$ cat src/rtl/spi_reg_frontend.sv
// SPI write-only register front end for the PWM block.
// Resynchronises pad inputs and decodes 16-bit write frames into five registers.
module spi_reg_frontend #(
    parameter int SYNC_STAGES = 2
) (
    input  logic       clk,
    input  logic       rst,
    input  logic       sclk_in,
    input  logic       copi_in,
    input  logic       ncs_in,
    output logic [7:0] en_reg_out_7_0,
    output logic [7:0] en_reg_out_15_8,
    output logic [7:0] en_reg_pwm_7_0,
    output logic [7:0] en_reg_pwm_15_8,
    output logic [7:0] pwm_duty_cycle,
    output logic       frame_done,
    output logic       frame_err
);

    typedef enum logic [1:0] {IDLE, SHIFT, COMMIT} state_t;

    logic [SYNC_STAGES-1:0] sclk_sync, copi_sync, ncs_sync;
    logic                   sclk_d, ncs_d;
    logic                   sclk_s, copi_s, ncs_s;
    logic                   sclk_rise, ncs_fall, ncs_rise;

    state_t          state_q, state_nxt;
    logic [15:0]     shift_q, shift_nxt;
    logic [4:0]      cnt_q, cnt_nxt;
    logic [4:0][7:0] cfg_q, cfg_nxt;
    logic            done_nxt, err_nxt;

    // nCS chain resets to asserted so an in-flight frame never sees a fall
    always_ff @(posedge clk) begin
        if (rst) begin
            sclk_sync <= '0;
            copi_sync <= '0;
            ncs_sync  <= '0;
            sclk_d    <= 1'b0;
            ncs_d     <= 1'b0;
        end else begin
            sclk_sync <= {sclk_sync[SYNC_STAGES-2:0], sclk_in};
            copi_sync <= {copi_sync[SYNC_STAGES-2:0], copi_in};
            ncs_sync  <= {ncs_sync[SYNC_STAGES-2:0], ncs_in};
            sclk_d    <= sclk_s;
            ncs_d     <= ncs_s;
        end
    end

    assign sclk_s    = sclk_sync[SYNC_STAGES-1];
    assign copi_s    = copi_sync[SYNC_STAGES-1];
    assign ncs_s     = ncs_sync[SYNC_STAGES-1];
    assign sclk_rise = sclk_s & ~sclk_d;
    assign ncs_fall  = ~ncs_s & ncs_d;
    assign ncs_rise  = ncs_s & ~ncs_d;

    always_comb begin
        state_nxt = state_q;
        shift_nxt = shift_q;
        cnt_nxt   = cnt_q;
        cfg_nxt   = cfg_q;
        done_nxt  = 1'b0;
        err_nxt   = 1'b0;
        unique case (state_q)
            IDLE: begin
                if (ncs_fall) begin
                    state_nxt = SHIFT;
                    shift_nxt = '0;
                    cnt_nxt   = '0;
                end
            end
            SHIFT: begin
                if (ncs_rise) begin
                    state_nxt = COMMIT;
                end else if (sclk_rise) begin
                    if (cnt_q < 5'd16)
                        shift_nxt = {shift_q[14:0], copi_s};
                    if (cnt_q < 5'd17)
                        cnt_nxt = cnt_q + 5'd1;
                end
            end
            COMMIT: begin
                state_nxt = IDLE;
                if (cnt_q == 5'd16) begin
                    done_nxt = 1'b1;
                    if (shift_q[15] && shift_q[14:8] <= 7'd4) begin
                        for (int i = 0; i < 5; i++)
                            if (shift_q[14:8] == 7'(i))
                                cfg_nxt[i] = shift_q[7:0];
                    end
                end else begin
                    err_nxt = 1'b1;
                end
            end
            default: state_nxt = IDLE;
        endcase
    end

    always_ff @(posedge clk) begin
        if (rst) begin
            state_q    <= IDLE;
            shift_q    <= '0;
            cnt_q      <= '0;
            cfg_q      <= '0;
            frame_done <= 1'b0;
            frame_err  <= 1'b0;
        end else begin
            state_q    <= state_nxt;
            shift_q    <= shift_nxt;
            cnt_q      <= cnt_nxt;
            cfg_q      <= cfg_nxt;
            frame_done <= done_nxt;
            frame_err  <= err_nxt;
        end
    end

    assign en_reg_out_7_0  = cfg_q[0];
    assign en_reg_out_15_8 = cfg_q[1];
    assign en_reg_pwm_7_0  = cfg_q[2];
    assign en_reg_pwm_15_8 = cfg_q[3];
    assign pwm_duty_cycle  = cfg_q[4];

endmodule
$ cat config.mk
export PLATFORM = ihp-sg13g2
export DESIGN_NAME = spi_reg_frontend
export DESIGN_NICKNAME = d
export VERILOG_FILES = /design/src/rtl/spi_reg_frontend.sv
export SDC_FILE = /design/constraint.sdc
export NUM_CORES = 1
export LEC_CHECK = 0
export BUFFER_PORTS_ARGS = -buffer_cell sg13g2_buf_2
export CAP_MARGIN = 20
export CORE_UTILIZATION = 36
export DETAILED_ROUTE_END_ITERATION = 10
export PLACE_DENSITY = 0.62
export SYNTH_ARGS = -nofsm -noshare
export SYNTH_HDL_FRONTEND = slang
export SYNTH_SLANG_ARGS = --single-unit
$ cat constraint.sdc
create_clock -name clk -period 1.9 [get_ports clk]
set_clock_uncertainty 0.2 [all_clocks]
set_input_delay 0.285 -clock clk [delete_from_list [all_inputs] [get_ports clk]]
set_output_delay 0.285 -clock clk [all_outputs]
set_load 0.02 [all_outputs]
==> results.md, run 1 <==
* Status: finished, violations left
* Failing checks: fanout limit
* Critical path peak fanout at 8
* CTS Sinks at 73
* NetSw at 0.476 mW
* CP most frequent cell: or4_1
* Unrepaired setup endpoints after global routing: false
* Sequential Power Share at 0.647
* Maxcap violations at 0
* Antenna violations before repair at 0
* Post-CTS resize count at 0
* Max-fanout violation count at 1
* Leakage power at 600 nW
* Place WS at 0.290 ns
* Residual DRC at 0
* Startpoint Class: flop
* Crit path buf inv count at 1
* Gpl congestion at 0.482
* Switching share of power at 0.147
* Largest net degree at the start of global routing at 17
* Combinational power share at 0.024
* Worst Hold Class: reg -> reg
* CP arrival at 1.63 ns
* Core Area at 0.0168 sq mm
* Setup Crit Path Kind: reg -> reg
* Die X at 166 um
* Synth cell types at 31
* Grt total ovfl at 0
* Die area at 0.0276 sq mm
* CP required at 1.90 ns
* Routed wl Metal3 at 5050 um
* Via Count at 2716
* Most common library cells after synthesis: dfrbpq_1, nor2b_1, a21oi_1, o21ai_1, nand3_1
* # setup viols final at 0
* Ant. Diodes at 0
* CTS buffer count at 17
* WL Metal2 at 5710 um
* Hold_sp: sclk_sync[0]$_SDFF_PP0_
* Share of layout cells above drive strength 1 at 0.143
* Synth Register Bits at 73
* Vias in the first global route at 2825
* Mapped Cells at 332
* Final net count at 488
* H-Tree Depth at 4
* CP max stage cell: or4_1
* Max Root-Sink Buffers at 2
* CP Cell Sequence: or4_1 -> or4_1 -> buf_1 -> o21ai_1 -> a21oi_1
* Worst reg2reg path depth at 5
* Final Critical Period at 1.63 ns
* TNS Setup at 0 ns
* Area grow syn2layout at 24.1%
* HPWL Detailed at 8300 um
* Reg-to-Reg End: en_reg_pwm_7_0[5]$_SDFFE_PP0P_
* Main flop type after synthesis: dfrbpq_1
* Period utilisation layout at 0.857
* Worst slew margin at 0.852
* F_max at 0.614 GHz
* CTS tree: built
* Seq/Total Area, Yosys at 0.579
* Max IR drop VDD at 6.87 mV
* Post-route cell area at 0.00767 sq mm
* CTS Hold Bufs at 5
* Synth area leaders: dfrbpq_1, mux2_1, nor2b_1
* Root Buffer: buf_4
* Top Layer Used: Metal4
* CP max stage delay at 0.35 ns
* Syn_area_per_cell at 18.6 sq um
* Hold Path End: sclk_sync[1]$_SDFF_PP0_
* Metal4 WL at 187 um
* Tap cells at 0
* Post-CTS Setup Inserts at 0
* Worst hold path depth at 1
* Internal Power at 2.76 mW
* Post-route ant nets at 0
* Post-route worst setup slack at 0.271 ns
* Flop2flop setup slack at 0.27 ns
* Clock Power Share at 0.329
* Synth top area share at 0.579
* Syn Std Cell Area at 0.00618 sq mm
* Area after DPL at 0.00716 sq mm
* Mean routed wirelength per cell at 22.4 um
* Starting Density at 0.368
* Drt via density at 5.57
* Number of DRC markers in iteration 0 at 146
* Final hold violation count at 0
* Row cnt at 34
* Synth Warn # at 1
* PortBufs at 46
* Final wirelength at 10900 um
* Global-route wire length before repair at 17700 um
* Number of I/O pins at 47
* PD cells at 422 mW/mm^2
* All-Layer GR Usage at 0.0558
* Die Height at 166 um
* Least-Margin Pin Slew at 0.370 ns
* Final slew viol count at 0
* First drt pass iteration count at 4
* Post-synth top area cell: dfrbpq_1
* Most frequent cell after synthesis: dfrbpq_1
* Worst skew pair latency at 0.33 ns
* FF-to-FF Start: cnt_q[1]$_SDFFE_PP0P_
* Largest delay share family, worst path: simple AND/OR/NAND/NOR gates
* Clock transition at path regs at 0.03 ns
* Crit. End Element: flop
==> logic make-up (layout without fill, tap and decap cells) <==
kind of cell / Yosys count / in the layout / share of synthesized area
AOI/OAI and AO/OA: 76 / 76 / 0.116
other: 1 / 73 / 0.00117
muxes: 24 / 24 / 0.0705
and+or+nand+nor: 126 / 126 / 0.194
buffers and inverters: 32 / 116 / 0.0396
DFF: 73 / 73 / 0.579
==> state kept, by name (all words and copies together), names as in the netlist <==
signal           count
pwm_duty_cycle       8
cnt_q                5
en_reg_pwm_7_0       8
frame_err            1
ncs_d                1
frame_done           1
en_reg_out_7_0       8
ncs_sync             2
sclk_d               1
shift_q             16
state_q              2
copi_sync            2
en_reg_out_15_8      8
sclk_sync            2
en_reg_pwm_15_8      8
==> how the worst max path moves through the flow <==
| stage | end | startpoint | slack (ns) | cells past startpoint |
|---|---|---|---|---|
| 2_1_floorplan | en_reg_pwm_15_8[5]$_SDFFE_PP0P_ | cnt_q[1]$_SDFFE_PP0P_ | 0.48 | 6 |
| 3_5_place_dp | en_reg_pwm_7_0[5]$_SDFFE_PP0P_ | cnt_q[1]$_SDFFE_PP0P_ | 0.29 | 5 |
| 6_report | en_reg_pwm_7_0[5]$_SDFFE_PP0P_ | cnt_q[1]$_SDFFE_PP0P_ | 0.27 | 5 |
| 4_1_cts | en_reg_pwm_7_0[4]$_SDFFE_PP0P_ | cnt_q[1]$_SDFFE_PP0P_ | 0.27 | 5 |
| 3_3_place_gp | en_reg_out_15_8[1]$_SDFFE_PP0P_ | cnt_q[1]$_SDFFE_PP0P_ | 0.35 | 5 |
| 5_1_grt | en_reg_pwm_7_0[4]$_SDFFE_PP0P_ | cnt_q[1]$_SDFFE_PP0P_ | 0.17 | 5 |
==> cell type report <==
cell class | count | area (sq um)
Fill cell | 1030 | 9110
Sequential cell | 73 | 3580
Multi-Input combinational cell | 226 | 2350
Timing Repair Buffer | 83 | 735
Tie cell | 73 | 530
Clock buffer | 17 | 392
Inverter | 9 | 49.0
Clock inverter | 7 | 38.1
==> routing by layer <==
| metal | up-vias | track usage |
|---|---|---|
| Metal1 | 1461 | - |
| Metal2 | 1217 | 0.136 |
| Metal3 | 38 | 0.0918 |
| Metal4 | 0 | 0 |
| Metal5 | - | 0 |
==> per-stage QoR <==
step                       util  total power, mW  hold slack, ns  std cells
final                     0.457             3.24          0.0568        488
after global routing      0.457             3.34          0.0728        488
after CTS                 0.457             3.27          0.0571        488
after detailed placement  0.427             2.19          0.0478        459
after global placement    0.427             2.19          0.0484        459
after floorplan               -             2.17          0.0464        404
==> power by group through the flow <==
stage | sequential, mW | clock, mW | combinational, mW
6_report | 2.10 | 1.07 | 0.0782
2_1_floorplan | 2.12 | 0 | 0.0578
4_1_cts | 2.10 | 1.10 | 0.0764
3_5_place_dp | 2.12 | 0 | 0.0701
5_1_grt | 2.10 | 1.16 | 0.0886
3_3_place_gp | 2.12 | 0 | 0.0692
==> cells in the final DEF, fill, tap and decap left out, drive strengths merged <==
cell type,n
tiehi,73
dlygate4sd3,5
a21oi,35
nand2,6
nand2b,6
nor2b,47
o21ai,34
a22oi,4
nor4,3
and3,1
or3,2
buf,95
nor3,10
inv,16
and2,1
a21o,2
mux2,24
nand4,9
or2,1
a221oi,1
nand3,29
nor2,7
nand3b,1
dfrbpq,73
or4,3
Power figures use the tool's default switching activity.
==> inputs of run 2 (changes only) <==
--- a/config.mk
+++ b/config.mk
@@ -9,6 +9,7 @@
 export CAP_MARGIN = 20
 export CORE_UTILIZATION = 36
 export DETAILED_ROUTE_END_ITERATION = 10
+export MAX_ROUTING_LAYER = Metal4
 export PLACE_DENSITY = 0.62
 export SYNTH_ARGS = -nofsm -noshare
 export SYNTH_HDL_FRONTEND = slang
==> results.md, run 2 (synthesized netlist as in run 1, its figures left out) <==
* Post-route worst setup slack at 0.257 ns
* Die Height at 166 um
* Ant. Diodes at 0
* Clock transition at path regs at 0.03 ns
* Startpoint Class: flop
* F_max at 0.608 GHz
* Least-Margin Pin Slew at 0.363 ns
* Fillcell total at 1030
* Mean routed wirelength per cell at 22.6 um
* Crit. End Element: flop
* PortBufs at 46
* Vias in the first global route at 2820
* First drt pass iteration count at 4
* Final hold violation count at 0
* Reg-to-Reg End: en_reg_pwm_7_0[4]$_SDFFE_PP0P_
* TNS Setup at 0 ns
* All-Layer GR Usage at 0.0777
* Post-CTS Setup Inserts at 0
* Worst Hold Class: reg -> reg
* Unrepaired setup endpoints after global routing: false
* Largest net degree at the start of global routing at 17
* Post-CTS resize count at 0
* Layout Utilization at 0.457
* Setup Crit Path Kind: reg -> reg
* PD cells at 423 mW/mm^2
* Number of DRC markers in iteration 0 at 140
* HPWL Detailed at 8300 um
* # setup viols final at 0
* Number of I/O pins at 47
* Place WS at 0.290 ns
* Most frequent cells in the layout: dfrbpq_1, tiehi, buf_2, nor2b_1
* Final Non-Filler Cells at 488
* FF-to-FF Start: cnt_q[1]$_SDFFE_PP0P_
* Worst skew pair latency at 0.33 ns
* Antenna violations before repair at 0
* Root Buffer: buf_4
* Clock Power Share at 0.329
* Max-fanout violation count at 1
* Period utilisation layout at 0.865
* Maxcap violations at 0
* Drt via density at 5.59
* Critical path peak fanout at 8
* CTS Sinks at 73
* Post-route ant nets at 0
* CP required at 1.91 ns
* Via Count at 2726
* Area grow syn2layout at 24.1%
* Global-route wire length before repair at 17800 um
* Residual DRC at 0
* NetSw at 0.478 mW
* Final wirelength at 11000 um
* Top Layer Used: Metal4
* Placed cell count at 459
* Hold Path End: sclk_sync[1]$_SDFF_PP0_
* CTS tree: built
* Max reg flops at 16
* Share of layout cells above drive strength 1 at 0.143
* Status: finished, violations left
* Combinational power share at 0.024
* WL Metal2 at 5840 um
* Row cnt at 34
* Sequential Power Share at 0.647
* Flop2flop setup slack at 0.26 ns
* Final slew viol count at 0
* CTS buffer count at 17
* Tap cells at 0
* Leakage power at 600 nW
* Starting Density at 0.368
* Worst hold path depth at 1
* Largest Register: shift_q
* Gpl congestion at 0.594
* H-Tree Depth at 4
* Grt total ovfl at 0
* Hold_sp: sclk_sync[0]$_SDFF_PP0_
* Routed wl Metal3 at 5090 um
* CTS Hold Bufs at 5
* Final net count at 488
* Worst slew margin at 0.855
* Worst reg2reg path depth at 5
* CP arrival at 1.65 ns
* Die X at 166 um
* Final Critical Period at 1.64 ns
* Core Area at 0.0168 sq mm
* Switching share of power at 0.147
* Max IR drop VDD at 6.87 mV
* Failing checks: fanout limit
* Metal4 WL at 79 um
* Max Root-Sink Buffers at 2
* Internal Power at 2.76 mW
* Die area at 0.0276 sq mm
==> run 2: cell counts in the layout (fill, tap and decap cells not counted) <==
Identical to the previous run, type by type.
==> run 2: worst max-delay path, stage by stage, from the launching register on <==
cell	delay, ns
dfrbpq_1	0.20
or4_1	0.34
or4_1	0.35
buf_1	0.19
o21ai_1	0.14
a21oi_1	0.09
==> run 2: worst max-delay path by stage <==
| stage | cells past startpoint | startpoint | slack, ns | end |
|---|---|---|---|---|
| floorplan | 6 | cnt_q[1]$_SDFFE_PP0P_ | 0.48 | en_reg_pwm_15_8[5]$_SDFFE_PP0P_ |
| global placement | 5 | cnt_q[1]$_SDFFE_PP0P_ | 0.35 | en_reg_out_15_8[1]$_SDFFE_PP0P_ |
| detailed placement | 5 | cnt_q[1]$_SDFFE_PP0P_ | 0.29 | en_reg_pwm_7_0[5]$_SDFFE_PP0P_ |
| CTS | 5 | cnt_q[1]$_SDFFE_PP0P_ | 0.27 | en_reg_pwm_7_0[4]$_SDFFE_PP0P_ |
| global route | 5 | cnt_q[1]$_SDFFE_PP0P_ | 0.16 | en_reg_pwm_7_0[4]$_SDFFE_PP0P_ |
| finish | 5 | cnt_q[1]$_SDFFE_PP0P_ | 0.26 | en_reg_pwm_7_0[4]$_SDFFE_PP0P_ |
==> run 2: final cells by class <==
class / count / area (sq um) / share of cell area
multi-input cells: 226 / 2350 / 0.307
tie cells: 73 / 530 / 0.0691
inverters: 9 / 49.0 / 0.00639
flip-flops and latches: 73 / 3580 / 0.466
clock inverters: 7 / 38.1 / 0.00497
repair buffers: 83 / 735 / 0.0958
clock buffers: 17 / 392 / 0.0511
==> run 2: through the flow <==
stage	hold slack (ns)	total power, mW	cell area, sq um
floorplan	0.0464	2.17	6700
global placement	0.0484	2.19	7160
detailed placement	0.0478	2.19	7160
CTS	0.0571	3.27	7670
global route	0.0728	3.34	7670
finish	0.0569	3.24	7670
==> run 2: routing by layer <==
layer   track usage  vias to the layer above
Metal1            -                     1459
Metal2        0.138                     1240
Metal3       0.0913                       27
Metal4            0                        0
Metal5            -                        -
==> run 2: power by group through the flow <==
stage	Clock (mW)	Sequential, mW	Combinational [mW]
after floorplan	0	2.12	0.0578
after global placement	0	2.12	0.0692
after detailed placement	0	2.12	0.0701
after CTS	1.10	2.10	0.0764
after global routing	1.16	2.10	0.0888
final	1.07	2.10	0.0783
==> inputs of run 3 (changes only) <==
--- a/config.mk
+++ b/config.mk
@@ -7,10 +7,12 @@
 export LEC_CHECK = 0
 export BUFFER_PORTS_ARGS = -buffer_cell sg13g2_buf_2
 export CAP_MARGIN = 20
-export CORE_UTILIZATION = 36
+export CORE_ASPECT_RATIO = 0.9
+export CORE_UTILIZATION = 57
 export DETAILED_ROUTE_END_ITERATION = 10
+export GPL_TIMING_DRIVEN = 0
 export MAX_ROUTING_LAYER = Metal4
-export PLACE_DENSITY = 0.62
+export PLACE_DENSITY = 0.88
 export SYNTH_ARGS = -nofsm -noshare
 export SYNTH_HDL_FRONTEND = slang
 export SYNTH_SLANG_ARGS = --single-unit
==> results.md, run 3 (synthesized netlist as in run 1, its figures left out) <==
* Status: finished, violations left
* Failing checks: fanout limit
* Antenna violations before repair at 0
* All-Layer GR Usage at 0.116
* Post-route ant nets at 0
* Internal Power at 2.77 mW
* Final Critical Period at 1.77 ns
* Gpl congestion at 0.600
* Final wirelength at 11300 um
* Tap cells at 0
* Storage element area at 0.00358 sq mm
* Largest net degree at the start of global routing at 17
* Metal3 Use GR at 0.126
* First drt pass iteration count at 4
* Worst slew margin at 0.845
* Grt total ovfl at 0
* CP arrival at 1.78 ns
* # setup viols final at 0
* F_max at 0.564 GHz
* Final net count at 497
* Crit. End Element: flop
* Mean routed wirelength per cell at 22.7 um
* CP required at 1.90 ns
* Starting Density at 0.598
* NetSw at 0.463 mW
* Area grow syn2layout at 25.3%
* Clock Power Share at 0.325
* Max reg flops at 16
* Drt via density at 5.72
* CP max stage cell: nor4_2
* Sequential Power Share at 0.649
* Share of layout cells above drive strength 1 at 0.147
* HPWL Detailed at 8550 um
* Final hold violation count at 0
* Most used routing layer in global routing: Metal2
* CTS buffer count at 17
* Die Height at 134 um
* Placed cell count at 470
* Leakage power at 212 nW
* Startpoint Class: flop
* Via Count at 2841
* Combinational power share at 0.026
* PortBufs at 46
* Clock transition at path regs at 0.03 ns
* Setup Crit Path Kind: reg -> reg
* Vias in the first global route at 2820
* Max IR drop VDD at 3.10 mV
* PD cells at 417 mW/mm^2
* Worst Hold Class: in -> reg
* Number of DRC markers in iteration 0 at 153
* Root Buffer: buf_4
* Max-fanout violation count at 1
* TNS Setup at 0 ns
* Least-Margin Pin Slew at 0.388 ns
* Area of the multi-input gates at 0.00235 sq mm
* Global-route wire length before repair at 17800 um
* Period utilisation layout at 0.933
* Unrepaired setup endpoints after global routing: false
* CP max stage delay at 0.33 ns
* Residual DRC at 0
* Die X at 145 um
* Ant. Diodes at 0
* Most frequent cells in the layout: dfrbpq_1, tiehi, buf_2, nor2b_1, buf_1
* Die area at 0.0194 sq mm
* Total Power at 3.23 mW
* Switching share of power at 0.143
* Metal2 usage at 0.216
* GR Util Metal4 at 0.00195
* Maxcap violations at 0
* Core Area at 0.0103 sq mm
* Largest Register: shift_q
* Post-CTS resize count at 0
* Worst skew pair latency at 0.33 ns
* Fillcell total at 426
* Row cnt at 25
* Final Non-Filler Cells at 497
* CTS tree: built
* H-Tree Depth at 4
* Final slew viol count at 0
* Max Root-Sink Buffers at 2
* CP Cell Sequence: or4_1 -> buf_4 -> nor4_2 -> buf_8 -> buf_1 -> nand4_1 -> a21oi_1
* Number of I/O pins at 47
* Critical path peak fanout at 8
* CTS Sinks at 73
[run 3: changes by cell type in the layout (fill, tap and decap cells not counted)]
| cell | delta |
|---|---|
| buf_2 | +1 |
| buf_8 | +1 |
| buf_1 | +8 |
| dlygate4sd3_1 | -2 |
| buf_4 | +1 |
[run 3: area by class of cell]
type                    count  area share
inverters                   9     0.00633
tie cells                  73      0.0684
clock buffers              17      0.0506
repair buffers             69      0.0790
plain buffers              23      0.0253
multi-input cells         226       0.304
flip-flops and latches     73       0.462
clock inverters             7     0.00492
[run 3: layer usage]
metal / routed length [um] / vias to the layer above
Metal2: 5810 / 1249
Metal5: 0 / -
Metal1: - / 1485
Metal3: 4860 / 107
Metal4: 633 / 0
[run 3: final timing paths]
check        cells after the start                              end              startpoint  slack (ns)
min                              3          shift_q[0]$_SDFFE_PP0P_                     rst        0.05
max                              7  en_reg_pwm_15_8[6]$_SDFFE_PP0P_   cnt_q[1]$_SDFFE_PP0P_        0.13
max reg2reg                      7  en_reg_pwm_15_8[6]$_SDFFE_PP0P_   cnt_q[1]$_SDFFE_PP0P_        0.13
min reg2reg                      1           ncs_sync[1]$_SDFF_PP0_  ncs_sync[0]$_SDFF_PP0_        0.06
[run 3: per-stage QoR]
stage          hold WS (ns)  instance area (sq um)  setup WS, ns  utilization
6_report             0.0533                   7740         0.127        0.749
5_1_grt              0.0444                   7740        0.0473        0.749
4_1_cts              0.0389                   7740         0.148        0.749
3_5_place_dp         0.0514                   7260         0.158        0.702
3_3_place_gp         0.0492                   7120         0.357        0.688
2_1_floorplan        0.0464                   6700         0.482            -
[run 3: timing repair]
action / CTS / global route
endpoints found under the hold margin: 3 / 0
hold buffers: 3 / 0
setup buffers: 0 / 0
[run 3: power by group through the flow]
stage                     logic [mW]  clock network (mW)  registers, mW
after floorplan               0.0578                   0           2.12
after global placement        0.0699                   0           2.12
after detailed placement      0.0756                   0           2.12
after CTS                     0.0798                1.07           2.10
after global routing          0.0927                1.14           2.10
final                         0.0836                1.05           2.10
[run 3: worst max-delay path, delay by kind of cell (launching register included)]
family / cells / cell delay [ns]
flops: 1 / 0.20
compound gates: 1 / 0.10
simple gates: 3 / 0.72
buf+inv: 3 / 0.42
